### src/rtl/ctu_clsp_clkgn_divctl_if.sv
// Change-request handshake between CTU control (master) and the 1-div
// clock-generator divider sequencer (slave).
interface ctu_clsp_clkgn_divctl_if;
  logic        chg_req;      // level, held by requester until chg_ack
  logic [14:0] chg_div_dec;  // requested divider decode
  logic        chg_ack;      // one-cycle completion pulse
  logic        chg_err;      // qualified by chg_ack
  logic        busy;         // sequencer not idle

  modport master (
    output chg_req,
    output chg_div_dec,
    input  chg_ack,
    input  chg_err,
    input  busy
  );

  modport slave (
    input  chg_req,
    input  chg_div_dec,
    output chg_ack,
    output chg_err,
    output busy
  );
endinterface

### src/rtl/ctu_clsp_clkgn_divctl.sv
// Frequency-change sequencer for one CTU 1-div clock-generator divider.
// Accepts a divide-decode request, checks that each mux-select group is
// zero-or-one-hot, then walks the divider through stretch, init-load and
// edge alignment before returning a done/error handshake.
// Optional build macro CTU_DIVCTL_TIMEOUT_EN adds a WAIT_ALIGN watchdog that
// completes the change with an error after TMO_CYC cycles without alignment.
module ctu_clsp_clkgn_divctl #(
  parameter int unsigned STRETCH_CYC = 4,
  parameter int unsigned INIT_CYC    = 2,
  parameter int unsigned ALIGN_EDGES = 2,
  parameter logic [14:0] RST_DIV_DEC = 15'h0000,
  parameter int unsigned TMO_CYC     = 255
) (
  input  logic                          pll_clk,
  input  logic                          rst_l,
  ctu_clsp_clkgn_divctl_if.slave        ctl,
  input  logic                          align_edge,
  output logic [14:0]                   div_dec,
  output logic                          stretch_l,
  output logic                          init_l
);

  // Elaboration-time guard on the 8-bit counter ranges.
  if (STRETCH_CYC < 1 || STRETCH_CYC > 255 ||
      INIT_CYC    < 1 || INIT_CYC    > 255 ||
      ALIGN_EDGES < 1 || ALIGN_EDGES > 255 ||
      TMO_CYC     < 1 || TMO_CYC     > 255) begin : g_bad_param
    $error("ctu_clsp_clkgn_divctl: cycle parameters must lie in 1..255");
  end

  // Terminal counts: the counter holds (cycles already spent - 1) on the
  // cycle that completes a phase.
  localparam logic [7:0] STRETCH_LAST = 8'(STRETCH_CYC - 1);
  localparam logic [7:0] INIT_LAST    = 8'(INIT_CYC - 1);
  localparam logic [7:0] ALIGN_LAST   = 8'(ALIGN_EDGES - 1);
`ifdef CTU_DIVCTL_TIMEOUT_EN
  localparam logic [7:0] TMO_LAST     = 8'(TMO_CYC - 1);
`endif

  typedef enum logic [2:0] {
    ST_BOOT,
    ST_IDLE,
    ST_CHECK,
    ST_STRETCH,
    ST_LOAD,
    ST_WAIT_ALIGN,
    ST_DONE,
    ST_HOLD
  } state_e;

  state_e      state_q, state_d;
  logic [7:0]  cnt_q, cnt_d;
  logic [14:0] shadow_q, shadow_d;
  logic        err_q, err_d;
  logic [14:0] div_dec_q, div_dec_d;
  logic        stretch_l_q, stretch_l_d;
  logic        init_l_q, init_l_d;
  logic        chg_ack_q, chg_ack_d;
  logic        chg_err_q, chg_err_d;
  logic        busy_q, busy_d;
`ifdef CTU_DIVCTL_TIMEOUT_EN
  logic [7:0]  wdog_q, wdog_d;
`endif

  // A select group is acceptable when at most one bit is set.
  function automatic logic group_ok(input logic [3:0] g);
    return (g & (g - 4'd1)) == 4'd0;
  endfunction

  // Counters stick at all-ones instead of wrapping.
  function automatic logic [7:0] sat_inc(input logic [7:0] v);
    return (v == 8'hFF) ? v : v + 8'd1;
  endfunction

  logic shadow_legal;
  assign shadow_legal = group_ok({1'b0, shadow_q[11:9]}) &&
                        group_ok(shadow_q[4:1]) &&
                        group_ok(shadow_q[8:5]);

  // Next-state and next-output decode for the change sequence.
  always_comb begin
    // NOTE: every signal gets a default before the case so no path leaves it
    // unassigned and no latch is inferred.
    state_d     = state_q;
    cnt_d       = cnt_q;
    shadow_d    = shadow_q;
    err_d       = err_q;
    div_dec_d   = div_dec_q;
    stretch_l_d = stretch_l_q;
    init_l_d    = init_l_q;
    chg_ack_d   = 1'b0;
    chg_err_d   = 1'b0;
`ifdef CTU_DIVCTL_TIMEOUT_EN
    wdog_d      = wdog_q;
`endif

    case (state_q)
      ST_BOOT: begin
        if (cnt_q == INIT_LAST) begin
          init_l_d = 1'b1;
          cnt_d    = 8'd0;
          state_d  = ST_IDLE;
        end else begin
          cnt_d = sat_inc(cnt_q);
        end
      end

      ST_IDLE: begin
        if (ctl.chg_req) begin
          shadow_d = ctl.chg_div_dec;
          state_d  = ST_CHECK;
        end
      end

      ST_CHECK: begin
        if (shadow_legal) begin
          err_d       = 1'b0;
          stretch_l_d = 1'b0;
          cnt_d       = 8'd0;
          state_d     = ST_STRETCH;
        end else begin
          // Rejected: the divider outputs are left exactly as they were.
          err_d   = 1'b1;
          state_d = ST_DONE;
        end
      end

      ST_STRETCH: begin
        if (cnt_q == STRETCH_LAST) begin
          div_dec_d = shadow_q;
          init_l_d  = 1'b0;
          cnt_d     = 8'd0;
          state_d   = ST_LOAD;
        end else begin
          cnt_d = sat_inc(cnt_q);
        end
      end

      ST_LOAD: begin
        if (cnt_q == INIT_LAST) begin
          // Release init and stretch together so the divider restarts cleanly.
          init_l_d    = 1'b1;
          stretch_l_d = 1'b1;
          cnt_d       = 8'd0;
`ifdef CTU_DIVCTL_TIMEOUT_EN
          wdog_d      = 8'd0;
`endif
          state_d     = ST_WAIT_ALIGN;
        end else begin
          cnt_d = sat_inc(cnt_q);
        end
      end

      ST_WAIT_ALIGN: begin
        if (align_edge && (cnt_q == ALIGN_LAST)) begin
          // The final edge wins over a coincident watchdog expiry.
          err_d   = 1'b0;
          state_d = ST_DONE;
        end else begin
          if (align_edge) begin
            cnt_d = sat_inc(cnt_q);
          end
`ifdef CTU_DIVCTL_TIMEOUT_EN
          if (wdog_q == TMO_LAST) begin
            err_d   = 1'b1;
            state_d = ST_DONE;
          end else begin
            wdog_d = sat_inc(wdog_q);
          end
`endif
        end
      end

      ST_DONE: begin
        chg_ack_d = 1'b1;
        chg_err_d = err_q;
        state_d   = ST_HOLD;
      end

      ST_HOLD: begin
        // Requester must show chg_req low before another change is taken.
        if (!ctl.chg_req) begin
          state_d = ST_IDLE;
        end
      end

      default: begin
        state_d = ST_BOOT;
      end
    endcase

    busy_d = (state_d != ST_IDLE);
  end

  // State and registered-output update; reset restarts the boot init pulse.
  always_ff @(posedge pll_clk or negedge rst_l) begin
    if (!rst_l) begin
      state_q     <= ST_BOOT;
      cnt_q       <= 8'd0;
      shadow_q    <= 15'd0;
      err_q       <= 1'b0;
      div_dec_q   <= RST_DIV_DEC;
      stretch_l_q <= 1'b1;
      init_l_q    <= 1'b0;
      chg_ack_q   <= 1'b0;
      chg_err_q   <= 1'b0;
      busy_q      <= 1'b1;
`ifdef CTU_DIVCTL_TIMEOUT_EN
      wdog_q      <= 8'd0;
`endif
    end else begin
      // NOTE: non-blocking assignments make every register take its value
      // from pre-edge state, so statement order here never matters.
      state_q     <= state_d;
      cnt_q       <= cnt_d;
      shadow_q    <= shadow_d;
      err_q       <= err_d;
      div_dec_q   <= div_dec_d;
      stretch_l_q <= stretch_l_d;
      init_l_q    <= init_l_d;
      chg_ack_q   <= chg_ack_d;
      chg_err_q   <= chg_err_d;
      busy_q      <= busy_d;
`ifdef CTU_DIVCTL_TIMEOUT_EN
      wdog_q      <= wdog_d;
`endif
    end
  end

  assign div_dec     = div_dec_q;
  assign stretch_l   = stretch_l_q;
  assign init_l      = init_l_q;
  assign ctl.chg_ack = chg_ack_q;
  assign ctl.chg_err = chg_err_q;
  assign ctl.busy    = busy_q;

endmodule

### src/flat_wrapper.sv
// flat-port wrapper written by rule: the top's interface ports become plain ports
module ctu_clsp_clkgn_divctl_flat 
#(
  parameter int unsigned STRETCH_CYC = 4,
  parameter int unsigned INIT_CYC    = 2,
  parameter int unsigned ALIGN_EDGES = 2,
  parameter logic [14:0] RST_DIV_DEC = 15'h0000,
  parameter int unsigned TMO_CYC     = 255
)
  (pll_clk, rst_l, align_edge, div_dec, stretch_l, init_l, ctl_chg_req, ctl_chg_div_dec, ctl_chg_ack, ctl_chg_err, ctl_busy);
  ctu_clsp_clkgn_divctl_if ctl_i ();
  input  logic pll_clk;
  input  logic rst_l;
  input  logic align_edge;
  output logic [14:0] div_dec;
  output logic stretch_l;
  output logic init_l;
  input wire logic [$bits(ctl_i.chg_req)-1:0] ctl_chg_req;
  input wire logic [$bits(ctl_i.chg_div_dec)-1:0] ctl_chg_div_dec;
  output wire logic [$bits(ctl_i.chg_ack)-1:0] ctl_chg_ack;
  output wire logic [$bits(ctl_i.chg_err)-1:0] ctl_chg_err;
  output wire logic [$bits(ctl_i.busy)-1:0] ctl_busy;
  assign ctl_i.chg_req = ctl_chg_req;
  assign ctl_i.chg_div_dec = ctl_chg_div_dec;
  assign ctl_chg_ack = ctl_i.chg_ack;
  assign ctl_chg_err = ctl_i.chg_err;
  assign ctl_busy = ctl_i.busy;
  ctu_clsp_clkgn_divctl #(.STRETCH_CYC(STRETCH_CYC), .INIT_CYC(INIT_CYC), .ALIGN_EDGES(ALIGN_EDGES), .RST_DIV_DEC(RST_DIV_DEC), .TMO_CYC(TMO_CYC)) u_core (.pll_clk(pll_clk), .rst_l(rst_l), .ctl(ctl_i), .align_edge(align_edge), .div_dec(div_dec), .stretch_l(stretch_l), .init_l(init_l));
endmodule
### config.mk
export PLATFORM = ihp-sg13g2
export DESIGN_NAME = ctu_clsp_clkgn_divctl_flat
export DESIGN_NICKNAME = d
export VERILOG_FILES = /design/src/rtl/ctu_clsp_clkgn_divctl_if.sv /design/src/rtl/ctu_clsp_clkgn_divctl.sv /design/src/flat_wrapper.sv
export SDC_FILE = /design/constraint.sdc
export NUM_CORES = 1
export LEC_CHECK = 0
export BUFFER_PORTS_ARGS = -buffer_cell sg13g2_buf_4
export CAP_MARGIN = 20
export CORE_MARGIN = 20
export CORE_UTILIZATION = 30
export DETAILED_ROUTE_END_ITERATION = 8
export SYNTH_ARGS = -nofsm -noshare
export SYNTH_HDL_FRONTEND = slang
export SYNTH_SLANG_ARGS = --single-unit
### constraint.sdc
create_clock -name pll_clk -period 1.6 [get_ports pll_clk]
set_input_delay 0.16 -clock pll_clk [delete_from_list [all_inputs] [get_ports pll_clk]]
set_output_delay 0.16 -clock pll_clk [all_outputs]
set_load 0.1 [all_outputs]
# Word-level counts from Yosys, hierarchy flattened
# Index checks and enable logic that the tools add are counted.
# classes
add_sub_neg	4
n_eq_ne	18
mux	25
n_bitwise	3
reduce_logical	18
# ops
op	count
8-bit two-way mux	6
8-bit case mux with 4 select lines	1
3-bit case mux with 8 select lines	1
3-bit two-way mux	7
3-bit == test, second input constant	4
4-bit logical NOT	3
2-bit by 1-bit != test with 1-bit output, second input constant	5
8-bit by 1-bit adder with 8-bit output, second input constant	1
4-bit AND	2
8-bit by 1-bit == test with 1-bit output, second input constant	1
8-bit by 2-bit == test with 1-bit output, second input constant	1
8-bit == test, second input constant	1
4-bit by 1-bit subtractor with 4-bit output, second input constant	2
1-bit two-way mux	7
3-bit by 2-bit == test with 1-bit output, second input constant	2
1-bit case mux with 2 select lines	3
2-bit AND reduction	3
3-bit AND reduction	2
2-bit nonzero test	3
3-bit by 4-bit AND with 4-bit output	1
2-bit != test, second input constant	2
4-bit AND reduction	1
4-bit nonzero test	1
3-bit by 1-bit subtractor with 4-bit output, second input constant	1
5 further kinds	7
# word_totals
regBits	47
input_bits	19
out_inout_bits	20
word_cells	78

# Logic depth before layout (Yosys ltp)
# Gate-level depths: netlist of the first run.
# depth
ltp_word	8
depth_mapped	8
depth_no_buf	6

# Least setup slack after synthesis of the first run
# No wires, ideal clock.
# synth_timing
path_type	register to register
start	reg u_core.cnt_q[4]
end	reg u_core.div_dec_q[10], in the netlist u_core.div_dec[10]
setup_time_ps	126
arrival_ps	1170
t_required_ps	1474
setup_slack_ps	304
stages_incl_launch_ff	6
n_path_buf	1
path_cell_list	dfrbpq_1 nor4_2 nand4_1 nor3_2 buf_8 mux2_1
# synth_between
elab_chain_cells	2
# synth_lines
element	line_no	source
start, declared	ctu_clsp_clkgn_divctl.sv:52	logic [7:0] cnt_q, cnt_d;
start signal, assigned	ctu_clsp_clkgn_divctl.sv:215	cnt_q <= cnt_d;
8-bit by 2-bit == test with 1-bit output	ctu_clsp_clkgn_divctl.sv:129	if (cnt_q == STRETCH_LAST) begin
2-bit AND reduction (no source line)	--	
end signal, assigned	ctu_clsp_clkgn_divctl.sv:218	div_dec_q <= div_dec_d;
end, declared	ctu_clsp_clkgn_divctl.sv:55	logic [14:0] div_dec_q, div_dec_d;
# Every way passes these cells.
# A chain may end at the register's enable or synchronous reset.

# Worst setup path after layout of the first run
# layout_timing
start	reg u_core.shadow_q[6]
end	reg u_core.cnt_q[4]
# layout_between
elab_chain_cells	6
# layout_lines
element	line_no	source
start, declared	ctu_clsp_clkgn_divctl.sv:53	logic [14:0] shadow_q, shadow_d;
start signal, assigned	ctu_clsp_clkgn_divctl.sv:216	shadow_q <= shadow_d;
4-bit by 1-bit subtractor with 4-bit output	ctu_clsp_clkgn_divctl.sv:67	return (g & (g - 4'd1)) == 4'd0;
4-bit AND (*)	ctu_clsp_clkgn_divctl.sv:67	
4-bit logical NOT (*)	ctu_clsp_clkgn_divctl.sv:67	
1-bit logical AND (*)	ctu_clsp_clkgn_divctl.sv:77	group_ok(shadow_q[4:1]) &&
2-bit by 1-bit != test with 1-bit output (no source line) (*)	--	
4-bit AND reduction (no source line) (*)	--	
# Mark *: on every way between the ends. The rest lies on a longest branch, timed or not.

==> results of run 1 <==
## cell families (layout without fill, tap and decap cells)
group / Yosys count / count (layout) / share of synthesized area, %
AND/OR/NAND/NOR: 55 / 55 / 13.64
flip-flops: 47 / 47 / 59.67
AO/OA/AOI/OAI: 33 / 33 / 8.691
multiplexers: 30 / 30 / 14.39
buffers and inverters: 20 / 82 / 3.620
## final cells by class
class / count / area (sq um) / share of cell area [%]
Sequential cell: 47 / 2302 / 49.71
Multi-Input combinational cell: 118 / 1417 / 30.59
Timing Repair Buffer: 59 / 705.8 / 15.24
Clock buffer: 9 / 130.6 / 2.820
Inverter: 13 / 70.76 / 1.528
Clock inverter: 1 / 5.443 / 0.1175
## critical path: stages, from the launching register on
cell,delay (ns)
sg13g2_dfrbpq_1,0.20
sg13g2_or2_1,0.13
sg13g2_a22oi_1,0.09
sg13g2_nand4_1,0.18
sg13g2_a221oi_1,0.17
sg13g2_buf_1,0.18
sg13g2_buf_1,0.15
sg13g2_o21ai_1,0.08
sg13g2_a21o_1,0.12
## layout by cell type (no fill, tap or decap)
| master | instances |
|---|---|
| sg13g2_a21oi_1 | 11 |
| sg13g2_and4_1 | 1 |
| sg13g2_dfrbpq_1 | 47 |
| sg13g2_nand2_1 | 6 |
| sg13g2_nor3_2 | 2 |
| sg13g2_and4_2 | 1 |
| sg13g2_and2_1 | 3 |
| sg13g2_nand3_1 | 8 |
| sg13g2_nand2b_1 | 8 |
| sg13g2_buf_2 | 1 |
| sg13g2_and3_1 | 1 |
| sg13g2_nor2b_1 | 2 |
| sg13g2_nand4_1 | 3 |
| sg13g2_nor3_1 | 6 |
| sg13g2_o21ai_1 | 9 |
| sg13g2_nand3b_1 | 1 |
| sg13g2_buf_1 | 20 |
| sg13g2_or2_1 | 4 |
| sg13g2_buf_4 | 47 |
| sg13g2_nor4_2 | 1 |
| sg13g2_mux2_1 | 24 |
| sg13g2_a221oi_1 | 1 |
| sg13g2_inv_1 | 14 |
| sg13g2_a22oi_1 | 7 |
| sg13g2_a21o_1 | 5 |
| sg13g2_mux2_2 | 6 |
| sg13g2_nor2_1 | 8 |
## through the flow
step / total power [mW] / std cells
after floorplan: 4.019 / 185
after global placement: 4.561 / 237
after detailed placement: 4.585 / 237
after CTS: 5.027 / 247
after global routing: 5.215 / 247
final: 4.995 / 247
## power by group through the flow
stage	Combinational [mW]	Clock, mW	Sequential, mW
finish	1.99	0.442	2.57
floorplan	0.824	0	3.20
detailed placement	2.00	0	2.59
global placement	1.98	0	2.58
global route	2.11	0.491	2.62
CTS	2.00	0.458	2.57
## sequential cells by signal (all words and copies together), names as in the netlist
signal and count:
u_core.ctl.busy 1, u_core.state_q 3, u_core.init_l 1, u_core.err_q 1
u_core.stretch_l 1, u_core.cnt_q 8, u_core.ctl.chg_err 1, u_core.div_dec 15
u_core.shadow_q 15, u_core.ctl.chg_ack 1
## routing by layer
layer | vias up | GRT usage (%)
Metal4 | 0 | 0
Metal5 | - | 0
Metal1 | 813 | -
Metal2 | 703 | 9.592
Metal3 | 15 | 6.883
## final timing paths
| path | from | end | slack [ns] | depth (start not counted) |
|---|---|---|---|---|
| setup / recovery | u_core.shadow_q[6]$_DFFE_PN0P_ | u_core.cnt_q[4]$_DFFE_PN0P_ | 0.20 | 8 |
| hold / removal | ctl_chg_div_dec[9] | u_core.shadow_q[9]$_DFFE_PN0P_ | 0.12 | 2 |
| setup reg to reg | u_core.shadow_q[6]$_DFFE_PN0P_ | u_core.cnt_q[4]$_DFFE_PN0P_ | 0.20 | 8 |
| hold reg to reg | u_core.err_q$_DFFE_PN0P_ | u_core.ctl.chg_err$_DFF_PN0_ | 0.29 | 1 |
| max in group asynchronous | rst_l | u_core.cnt_q[7]$_DFFE_PN0P_ | 1.01 | 3 |
| min in group asynchronous | rst_l | u_core.state_q[0]$_DFF_PN0_ | 0.13 | 1 |
==> implementation parameters, run 1 <==
Parameter                              Value

Floorplan
  Placement Rows ... 29
  Die footprint ... between 20,000 and 25,000 sq um
  Well-tap cell count ... 0
  Count of pins on the block boundary ... 39
  Placeable core region ... ~12,000 sq um
  Die height ... 153.4 microns
  Die width ... about 150 microns
  Initial core utilization ... a little under a third

Layout
  Fill cells ... around 800
  Final design instance area without fill ... 4632 sq um
  Synth-to-Final Area Change ... 20.03%
  Share of the core filled with cells ... a little under two fifths
  Number of nets in the finished design ... roughly 270
  Ant diodes ... 0
  Proportion of layout cells with a drive suffix above 1 ... a little under a quarter

Synth
  Total nets after synthesis ... about 200
  Average cell area after synthesis ... about 21 sq um
  Total standard cell area after synthesis ... just under 4000 sq um
  Number of instances in the synthesized netlist ... about 190
  Most common flop cell mapped by yosys ... sg13g2_dfrbpq_1
  Cell types occupying the most area after synthesis ... sg13g2_dfrbpq_1 (60%), sg13g2_mux2_1 (11%), sg13g2_mux2_2 (3.1%)
  Top post-synthesis cells by count ... sg13g2_dfrbpq_1 (47), sg13g2_mux2_1 (24), sg13g2_inv_1 (13)
  Number of distinct standard cells referenced by the synthesized netlist ... 27
  Ys Warns ... 1
  Proportion of netlist area held by the largest area contributor ... roughly three fifths
  Cell with the most instances after synthesis ... sg13g2_dfrbpq_1
  Flop and latch count out of synthesis ... 47
  Post-synthesis sequential area ratio ... between 50% and 60%
  Largest area contributor in the netlist ... sg13g2_dfrbpq_1

Global route
  Global-route congestion overflow total ... 0
  Wire length of the first global-routing pass ... 10.45 mm
  Total global routing track utilization ... 4.042%
  Number of global-route vias before repair ... 1,665
  Largest net degree at the start of global routing ... 9
  Antenna violations before repair ... 0

Timing
  Total count of max-transition violations in the final report ... 0
  Tightest hold margin ... 0.1207 ns
  Worst setup skew after layout ... between 0.004 and 0.005 ns
  Share of the clock period used by the worst path after layout ... 87.76%
  Highest Clock Rate ... between 0.7 and 0.8 GHz
  Number of max-fanout violations in the final report ... 0
  Final Hold Fails ... 0
  Worst-case headroom to the max-slew limit ... slightly below 90%
  RSZ-0062 raised after global routing ... no
  Final setup violation count ... 0
  Final critical-path setup slack ... between 0.15 and 0.2 ns
  Setup TNS after final layout ... 0 ns
  Transition at the pin with the smallest max-transition slack ... about 0.32 ns
  Min Tclk post-route ... between 1 and 1.5 ns

Detailed routing
  Metal3 Routed Length ... 3.066 mm
  Iter 0 DRT Violations ... between 50 and 60
  Antenna Violating Nets Remaining ... 0
  Wire length per cell after detailed routing ... 26.85 microns
  Total vias in the final route ... about 1,500
  Post-detailed-route DRC marker count ... 0
  Highest metal used ... Metal4
  Total Metal4 wirelength after detailed routing ... 98 microns
  Vias per std cell ... about 6.2
  Detailed Route WL ... 6.631 mm
  Length of routed wiring on Metal2 ... between 3 and 4 mm
  TritonRoute pass-1 iters ... 2

Setup path
  Critical path start-end classification ... flop to flop
  Largest driver fanout on the critical path ... 7
  Endpoint arrival time on the critical path ... about 1.5 ns
  Crit start category ... flop
  CP Capture Type ... flop
  WP data required ... roughly 1.7 ns

Pwr
  Leak ... between 500 and 600 nW
  Switching Fraction ... roughly a third
  Sequential fraction of design power ... between 50% and 60%
  Comb pwr share ... between 30 and 40%
  Net switching power ... roughly 1.8 mW
  Power density normalized to cell area ... approximately 1100 nW/um^2
  Internal Power ... 3.243 mW
  Clock share of power ... 8.9%
  Worst IR drop on VDD ... around 11 mV

Clock tree
  Maximum level of the CTS H-tree ... 3
  Insertion delay of the later-clocked pin in the worst-skew pair ... 0.23 ns
  Post-CTS setup buffer count ... 0
  TritonCTS clock tree ... built
  Post_cts resized ... 0
  CTS Hold Buffers Added ... 0
  Root cell of the clock tree ... sg13g2_buf_4
  Num CTS Buffers ... 9
  Clock slew seen by the registers of the worst setup and hold paths ... ~0.050 ns
  Total clock sinks ... between 40 and 50
  Maximum number of buffers from clock root to sink ... 2

Placement
  Post-Place Worst Slack ... 0.2170 ns
  Input/output buffers ... 38
  HPWL reported at the end of detailed placement ... approximately 5.2 mm
  Weighted congestion reported at the end of routability-driven placement ... between 0.5 and 0.6
  Total placed instance area ... 4496 sq um

Outcome
  Result of the run ... finished, final reports clean

Worst hold path
  Path category of the worst min-delay check ... primary input to flop

Flow run
  Maximum capacitance violations ... 0
Power figures use the tool's default switching activity.
==> inputs of run 2 (changes only) <==
--- a/config.mk
+++ b/config.mk
@@ -9,6 +9,7 @@
 export CAP_MARGIN = 20
 export CORE_MARGIN = 20
 export CORE_UTILIZATION = 30
+export CTS_BUF_LIST = sg13g2_buf_8
 export DETAILED_ROUTE_END_ITERATION = 8
 export SYNTH_ARGS = -nofsm -noshare
 export SYNTH_HDL_FRONTEND = slang
==> run 2 against run 1 <==
  * Via count is 1.6% higher
  * Clock-buffer cell count is the same
  * Hold slack improved by 0.057 ns
  * Utilization up 0.66 points
  * Flip-flop and latch count did not move
  * Global-route usage hardly changed
  * Clock power increased by 55%
  * Largest cell class unchanged
  * Highest routed layer unchanged
==> implementation parameters, run 2 (synthesis results as in run 1) <==
Parameter                              Value

Outcome
  Result of the run ... finished, final reports clean

Clock tree
  Insertion delay of the later-clocked pin in the worst-skew pair ... approximately 0.17 ns
  TritonCTS clock tree ... built
  Num CTS Buffers ... 9
  Post-CTS setup buffer count ... 0
  CTS Hold Buffers Added ... 0
  Total clock sinks ... 47
  Maximum number of buffers from clock root to sink ... 2
  Maximum level of the CTS H-tree ... 3
  Post_cts resized ... 0
  Root cell of the clock tree ... sg13g2_buf_8
  Clock slew seen by the registers of the worst setup and hold paths ... 0.03 ns

Timing
  Min Tclk post-route ... roughly 1.4 ns
  Number of max-fanout violations in the final report ... 0
  Final critical-path setup slack ... 0.1965 ns
  Transition at the pin with the smallest max-transition slack ... roughly 0.31 ns
  Tightest hold margin ... 0.1781 ns
  RSZ-0062 raised after global routing ... no
  Worst setup skew after layout ... around 0.0023 ns
  Total count of max-transition violations in the final report ... 0
  Setup TNS after final layout ... 0 ns
  Final setup violation count ... 0
  Final Hold Fails ... 0
  Highest Clock Rate ... about 0.71 GHz
  Share of the clock period used by the worst path after layout ... 87.72%
  Worst-case headroom to the max-slew limit ... 87.63%

Layout
  Number of nets in the finished design ... 267
  Synth-to-Final Area Change ... 22.14%
  Ant diodes ... 0
  Share of the core filled with cells ... a little under two fifths
  Most frequent standard cell in the layout excluding fill and tap cells ... sg13g2_dfrbpq_1
  Proportion of layout cells with a drive suffix above 1 ... a little under a quarter
  Finished Layout Cells ... 247
  Commonest non-fill, non-tap cells in the layout ... sg13g2_dfrbpq_1 (47), sg13g2_buf_4 (38), sg13g2_mux2_1 (24)

Floorplan
  Initial core utilization ... between 30% and 40%
  Die width ... roughly 150 microns
  Placement Rows ... 29
  Die footprint ... between 20,000 and 25,000 sq um
  Well-tap cell count ... 0
  Die height ... approximately 150 microns
  Count of pins on the block boundary ... 39
  Placeable core region ... 12,370 sq um

Setup path
  Largest driver fanout on the critical path ... 7
  WP data required ... 1.66 ns
  Critical path start-end classification ... flop to flop
  Reg2reg path depth ... 8
  Crit start category ... flop
  CP Capture Type ... flop
  Endpoint arrival time on the critical path ... 1.46 ns

Placement
  Post-Place Worst Slack ... 0.2170 ns
  Weighted congestion reported at the end of routability-driven placement ... just over 0.5
  HPWL reported at the end of detailed placement ... around 5.2 mm
  Inst Count DP ... approximately 240
  Input/output buffers ... 38

Global route
  Global-route congestion overflow total ... 0
  Largest net degree at the start of global routing ... 9
  Total global routing track utilization ... a little over 4%
  Wire length of the first global-routing pass ... ~10 mm
  Number of global-route vias before repair ... ~1,700
  Antenna violations before repair ... 0

Pwr
  Power density normalized to cell area ... between 1000 and 1500 nW/um^2
  Leak ... between 500 and 600 nW
  Worst IR drop on VDD ... about 13 mV

Detailed routing
  Antenna Violating Nets Remaining ... 0
  Total vias in the final route ... approximately 1,600
  Total Metal4 wirelength after detailed routing ... 108 microns
  Vias per std cell ... ~6.3
  Wire length per cell after detailed routing ... 27.04 microns
  Metal3 Routed Length ... a little over 3 mm
  Detailed Route WL ... 6.679 mm
  TritonRoute pass-1 iters ... 4
  Length of routed wiring on Metal2 ... 3.528 mm
  Post-detailed-route DRC marker count ... 0
  Iter 0 DRT Violations ... 79

Worst hold path
  Path category of the worst min-delay check ... primary input to flop
  Hold Path Depth ... 2

Flow run
  Maximum capacitance violations ... 0
## run 2: cell types whose count changed in the layout (fill, tap and decap cells not counted)
cell          previous run  this run
sg13g2_buf_4            47        38
sg13g2_buf_8             0         9
## run 2: final timing paths
path / from / endpoint / slack [ns]
setup reg to reg: u_core.shadow_q[6]$_DFFE_PN0P_ / u_core.cnt_q[4]$_DFFE_PN0P_ / 0.20
hold reg to reg: u_core.err_q$_DFFE_PN0P_ / u_core.ctl.chg_err$_DFF_PN0_ / 0.29
max in group asynchronous: rst_l / u_core.cnt_q[4]$_DFFE_PN0P_ / 0.95
hold / removal: ctl_chg_div_dec[4] / u_core.shadow_q[4]$_DFFE_PN0P_ / 0.18
min in group asynchronous: rst_l / u_core.div_dec[12]$_DFFE_PN0P_ / 0.19
setup / recovery: u_core.shadow_q[6]$_DFFE_PN0P_ / u_core.cnt_q[4]$_DFFE_PN0P_ / 0.20
## run 2: per-layer routing
layer   vias to the layer above  GRT usage [%]  share of wire [%]
Metal4                        0              0                1.6
Metal5                        -              0                  0
Metal1                      814              -                  -
Metal2                      721          9.961                 53
Metal3                       20          6.721                 46
## run 2: report_power, final
part	internal, mW	switching (mW)
logic	0.716	1.27
clock network	0.415	0.269
registers	2.32	0.248
total	3.46	1.79
## run 2: area by class of cell
type                       count  area (sq um)
fill                         777          7651
sequential                    47          2302
multi-input combinational    118          1417
timing repair buffer          59         705.8
clock buffer                   9         212.3
inverter                      13         70.76
clock inverter                 1         5.443
## run 2: per-stage QoR
stage	cell area (sq um)	power, mW
global route	4714	5.466
floorplan	3859	4.019
CTS	4714	5.275
finish	4714	5.246
global placement	4496	4.561
detailed placement	4496	4.585
## run 2: critical path: stages (launching register included)
cell	delay, ns
sg13g2_dfrbpq_1	0.20
sg13g2_or2_1	0.13
sg13g2_a22oi_1	0.09
sg13g2_nand4_1	0.18
sg13g2_a221oi_1	0.17
sg13g2_buf_1	0.18
sg13g2_buf_1	0.14
sg13g2_o21ai_1	0.08
sg13g2_a21o_1	0.12
==> inputs of run 3 (changes only) <==
--- a/config.mk
+++ b/config.mk
@@ -11,6 +11,7 @@
 export CORE_UTILIZATION = 30
 export CTS_BUF_LIST = sg13g2_buf_8
 export DETAILED_ROUTE_END_ITERATION = 8
+export REMOVE_ABC_BUFFERS = 1
 export SYNTH_ARGS = -nofsm -noshare
 export SYNTH_HDL_FRONTEND = slang
 export SYNTH_SLANG_ARGS = --single-unit
==> run 3 against run 2 <==
  * Clock skew grew 0.00056 ns
  * Sequential power hardly changed
  * Hold slack got worse by 0.0037 ns
  * Global-route usage is 0.051 points lower
  * Via count down 3.5%
  * Setup slack improved by 0.022 ns
  * Cell count unchanged
  * Combinational power hardly changed
  * Total power barely moved
  * Utilization stayed put
  * Clock power rose by 2%
  * First-iteration DRC count fell by 30%
  * Highest routed layer unchanged
==> implementation parameters, run 3 (synthesis results as in run 1) <==
Parameter                              Value

Layout
  Proportion of layout cells with a drive suffix above 1 ... 23.48%
  Number of nets in the finished design ... 267
  Most frequent standard cell in the layout excluding fill and tap cells ... sg13g2_dfrbpq_1
  Share of the core filled with cells ... 38.12%
  Finished Layout Cells ... 247
  Synth-to-Final Area Change ... 22.14%
  Ant diodes ... 0
  Commonest non-fill, non-tap cells in the layout ... sg13g2_dfrbpq_1 (47), sg13g2_buf_4 (38), sg13g2_mux2_1 (24)

Floorplan
  Die width ... about 150 microns
  Well-tap cell count ... 0
  Die height ... roughly 150 microns
  Count of pins on the block boundary ... 39
  Die footprint ... about 24,000 sq um
  Placement Rows ... 29
  Initial core utilization ... 31.21%
  Placeable core region ... between 10,000 and 15,000 sq um

Timing
  Min Tclk post-route ... about 1.4 ns
  Final setup violation count ... 0
  RSZ-0062 raised after global routing ... no
  Worst setup skew after layout ... about 0.0028 ns
  Share of the clock period used by the worst path after layout ... 86.35%
  Final Hold Fails ... 0
  Setup TNS after final layout ... 0 ns
  Worst-case headroom to the max-slew limit ... between 90 and 100%
  Total count of max-transition violations in the final report ... 0
  Highest Clock Rate ... 0.7238 GHz
  Transition at the pin with the smallest max-transition slack ... ~0.24 ns
  Tightest hold margin ... ~0.17 ns
  Number of max-fanout violations in the final report ... 0

Clock tree
  Post_cts resized ... 0
  Insertion delay of the later-clocked pin in the worst-skew pair ... approximately 0.17 ns
  Clock slew seen by the registers of the worst setup and hold paths ... roughly 0.03 ns
  Maximum level of the CTS H-tree ... 3
  Total clock sinks ... 47
  Post-CTS setup buffer count ... 0
  TritonCTS clock tree ... built
  Root cell of the clock tree ... sg13g2_buf_8
  Maximum number of buffers from clock root to sink ... 2
  Num CTS Buffers ... 9
  CTS Hold Buffers Added ... 0

Global route
  Global-route congestion overflow total ... 0
  Global-route Metal2 utilization ... 9.049%
  Antenna violations before repair ... 0
  Metal3 track utilization from global routing ... a little over 7%
  GRT busiest layer ... Metal2
  GR Metal4 Demand/Resource ... 0%
  Wire length of the first global-routing pass ... 10.54 mm
  Number of global-route vias before repair ... 1,650
  Largest net degree at the start of global routing ... 9
  Total global routing track utilization ... 4.026%

Setup path
  Setup crit end ... u_core.cnt_q[6]$_DFFE_PN0P_
  CP Capture Type ... flop
  WP data required ... between 1.5 and 2 ns
  Startpoint of the worst register-to-register path ... u_core.shadow_q[6]$_DFFE_PN0P_
  Critical path launch point ... u_core.shadow_q[6]$_DFFE_PN0P_
  Crit start category ... flop
  Critical path start-end classification ... flop to flop
  Endpoint arrival time on the critical path ... 1.42 ns
  Largest driver fanout on the critical path ... 7
  Reg2reg path depth ... 7
  Endpoint of the lowest-slack register-to-register path ... u_core.cnt_q[6]$_DFFE_PN0P_
  Register-to-Register Setup Slack ... 0.22 ns

Pwr
  Leak ... between 500 and 600 nW
  Power density normalized to cell area ... ~1100 nW/um^2
  Total power ... ~5.2 mW
  Worst IR drop on VDD ... 4.984 mV

Worst hold path
  Path category of the worst min-delay check ... primary input to asynchronous set/reset pin

Detailed routing
  Detailed Route WL ... about 6.5 mm
  TritonRoute pass-1 iters ... 4
  Wire length per cell after detailed routing ... 26.41 microns
  Antenna Violating Nets Remaining ... 0
  Vias per std cell ... 6.073
  Total vias in the final route ... approximately 1,500
  Post-detailed-route DRC marker count ... 0
  Iter 0 DRT Violations ... 55

Outcome
  Result of the run ... finished, final reports clean

Flow run
  Maximum capacitance violations ... 0

Placement
  HPWL reported at the end of detailed placement ... about 5.2 mm
  Input/output buffers ... 38
  Weighted congestion reported at the end of routability-driven placement ... 0.5241
  Inst Count DP ... between 200 and 250
## run 3: cell counts in the layout (fill, tap and decap cells not counted)
No cell type changed its count.
## run 3: final cells by class
type,count,area (sq um)
clock buffers,9,212.3
fillers,766,7651
repair buffers,59,705.8
clock inverters,1,5.443
inverters,13,70.76
flip-flops and latches,47,2302
multi-input cells,118,1417
## run 3: critical path: stages, from the launching register on
cell             delay, ns
sg13g2_dfrbpq_1       0.20
sg13g2_or2_1          0.13
sg13g2_a22oi_1        0.09
sg13g2_nand4_1        0.22
sg13g2_a221oi_1       0.22
sg13g2_buf_1          0.19
sg13g2_nand3_1        0.11
sg13g2_a22oi_1        0.09
## run 3: report_power, final
part | switching (mW) | internal (mW)
Combinational | 1.25 | 0.715
Clock | 0.282 | 0.415
Sequential | 0.253 | 2.32
Total | 1.79 | 3.46
## run 3: per-stage QoR
stage	instance area [sq um]	setup WS (ns)
after floorplan	3790	0.1650
after global placement	4496	0.2238
after detailed placement	4496	0.1971
after CTS	4714	0.1841
after global routing	4714	0.06102
final	4714	0.2185
## run 3: how the worst min path moves through the flow
stage | cells after the start | startpoint | endpoint | slack [ns]
final | 1 | rst_l | u_core.shadow_q[13]$_DFFE_PN0P_ | 0.17
after CTS | 1 | rst_l | u_core.shadow_q[13]$_DFFE_PN0P_ | 0.16
after floorplan | 0 | rst_l | u_core.cnt_q[0]$_DFFE_PN0P_ | 0.26
after detailed placement | 1 | u_core.err_q$_DFFE_PN0P_ | u_core.ctl.chg_err$_DFF_PN0_ | 0.28
after global routing | 1 | rst_l | u_core.shadow_q[13]$_DFFE_PN0P_ | 0.15
after global placement | 1 | u_core.err_q$_DFFE_PN0P_ | u_core.ctl.chg_err$_DFF_PN0_ | 0.28
## run 3: metal layers
layer	part of all wire, %	wire length [microns]
Metal4	0.71	46
Metal2	52	3369
Metal5	0	0
Metal3	48	3107
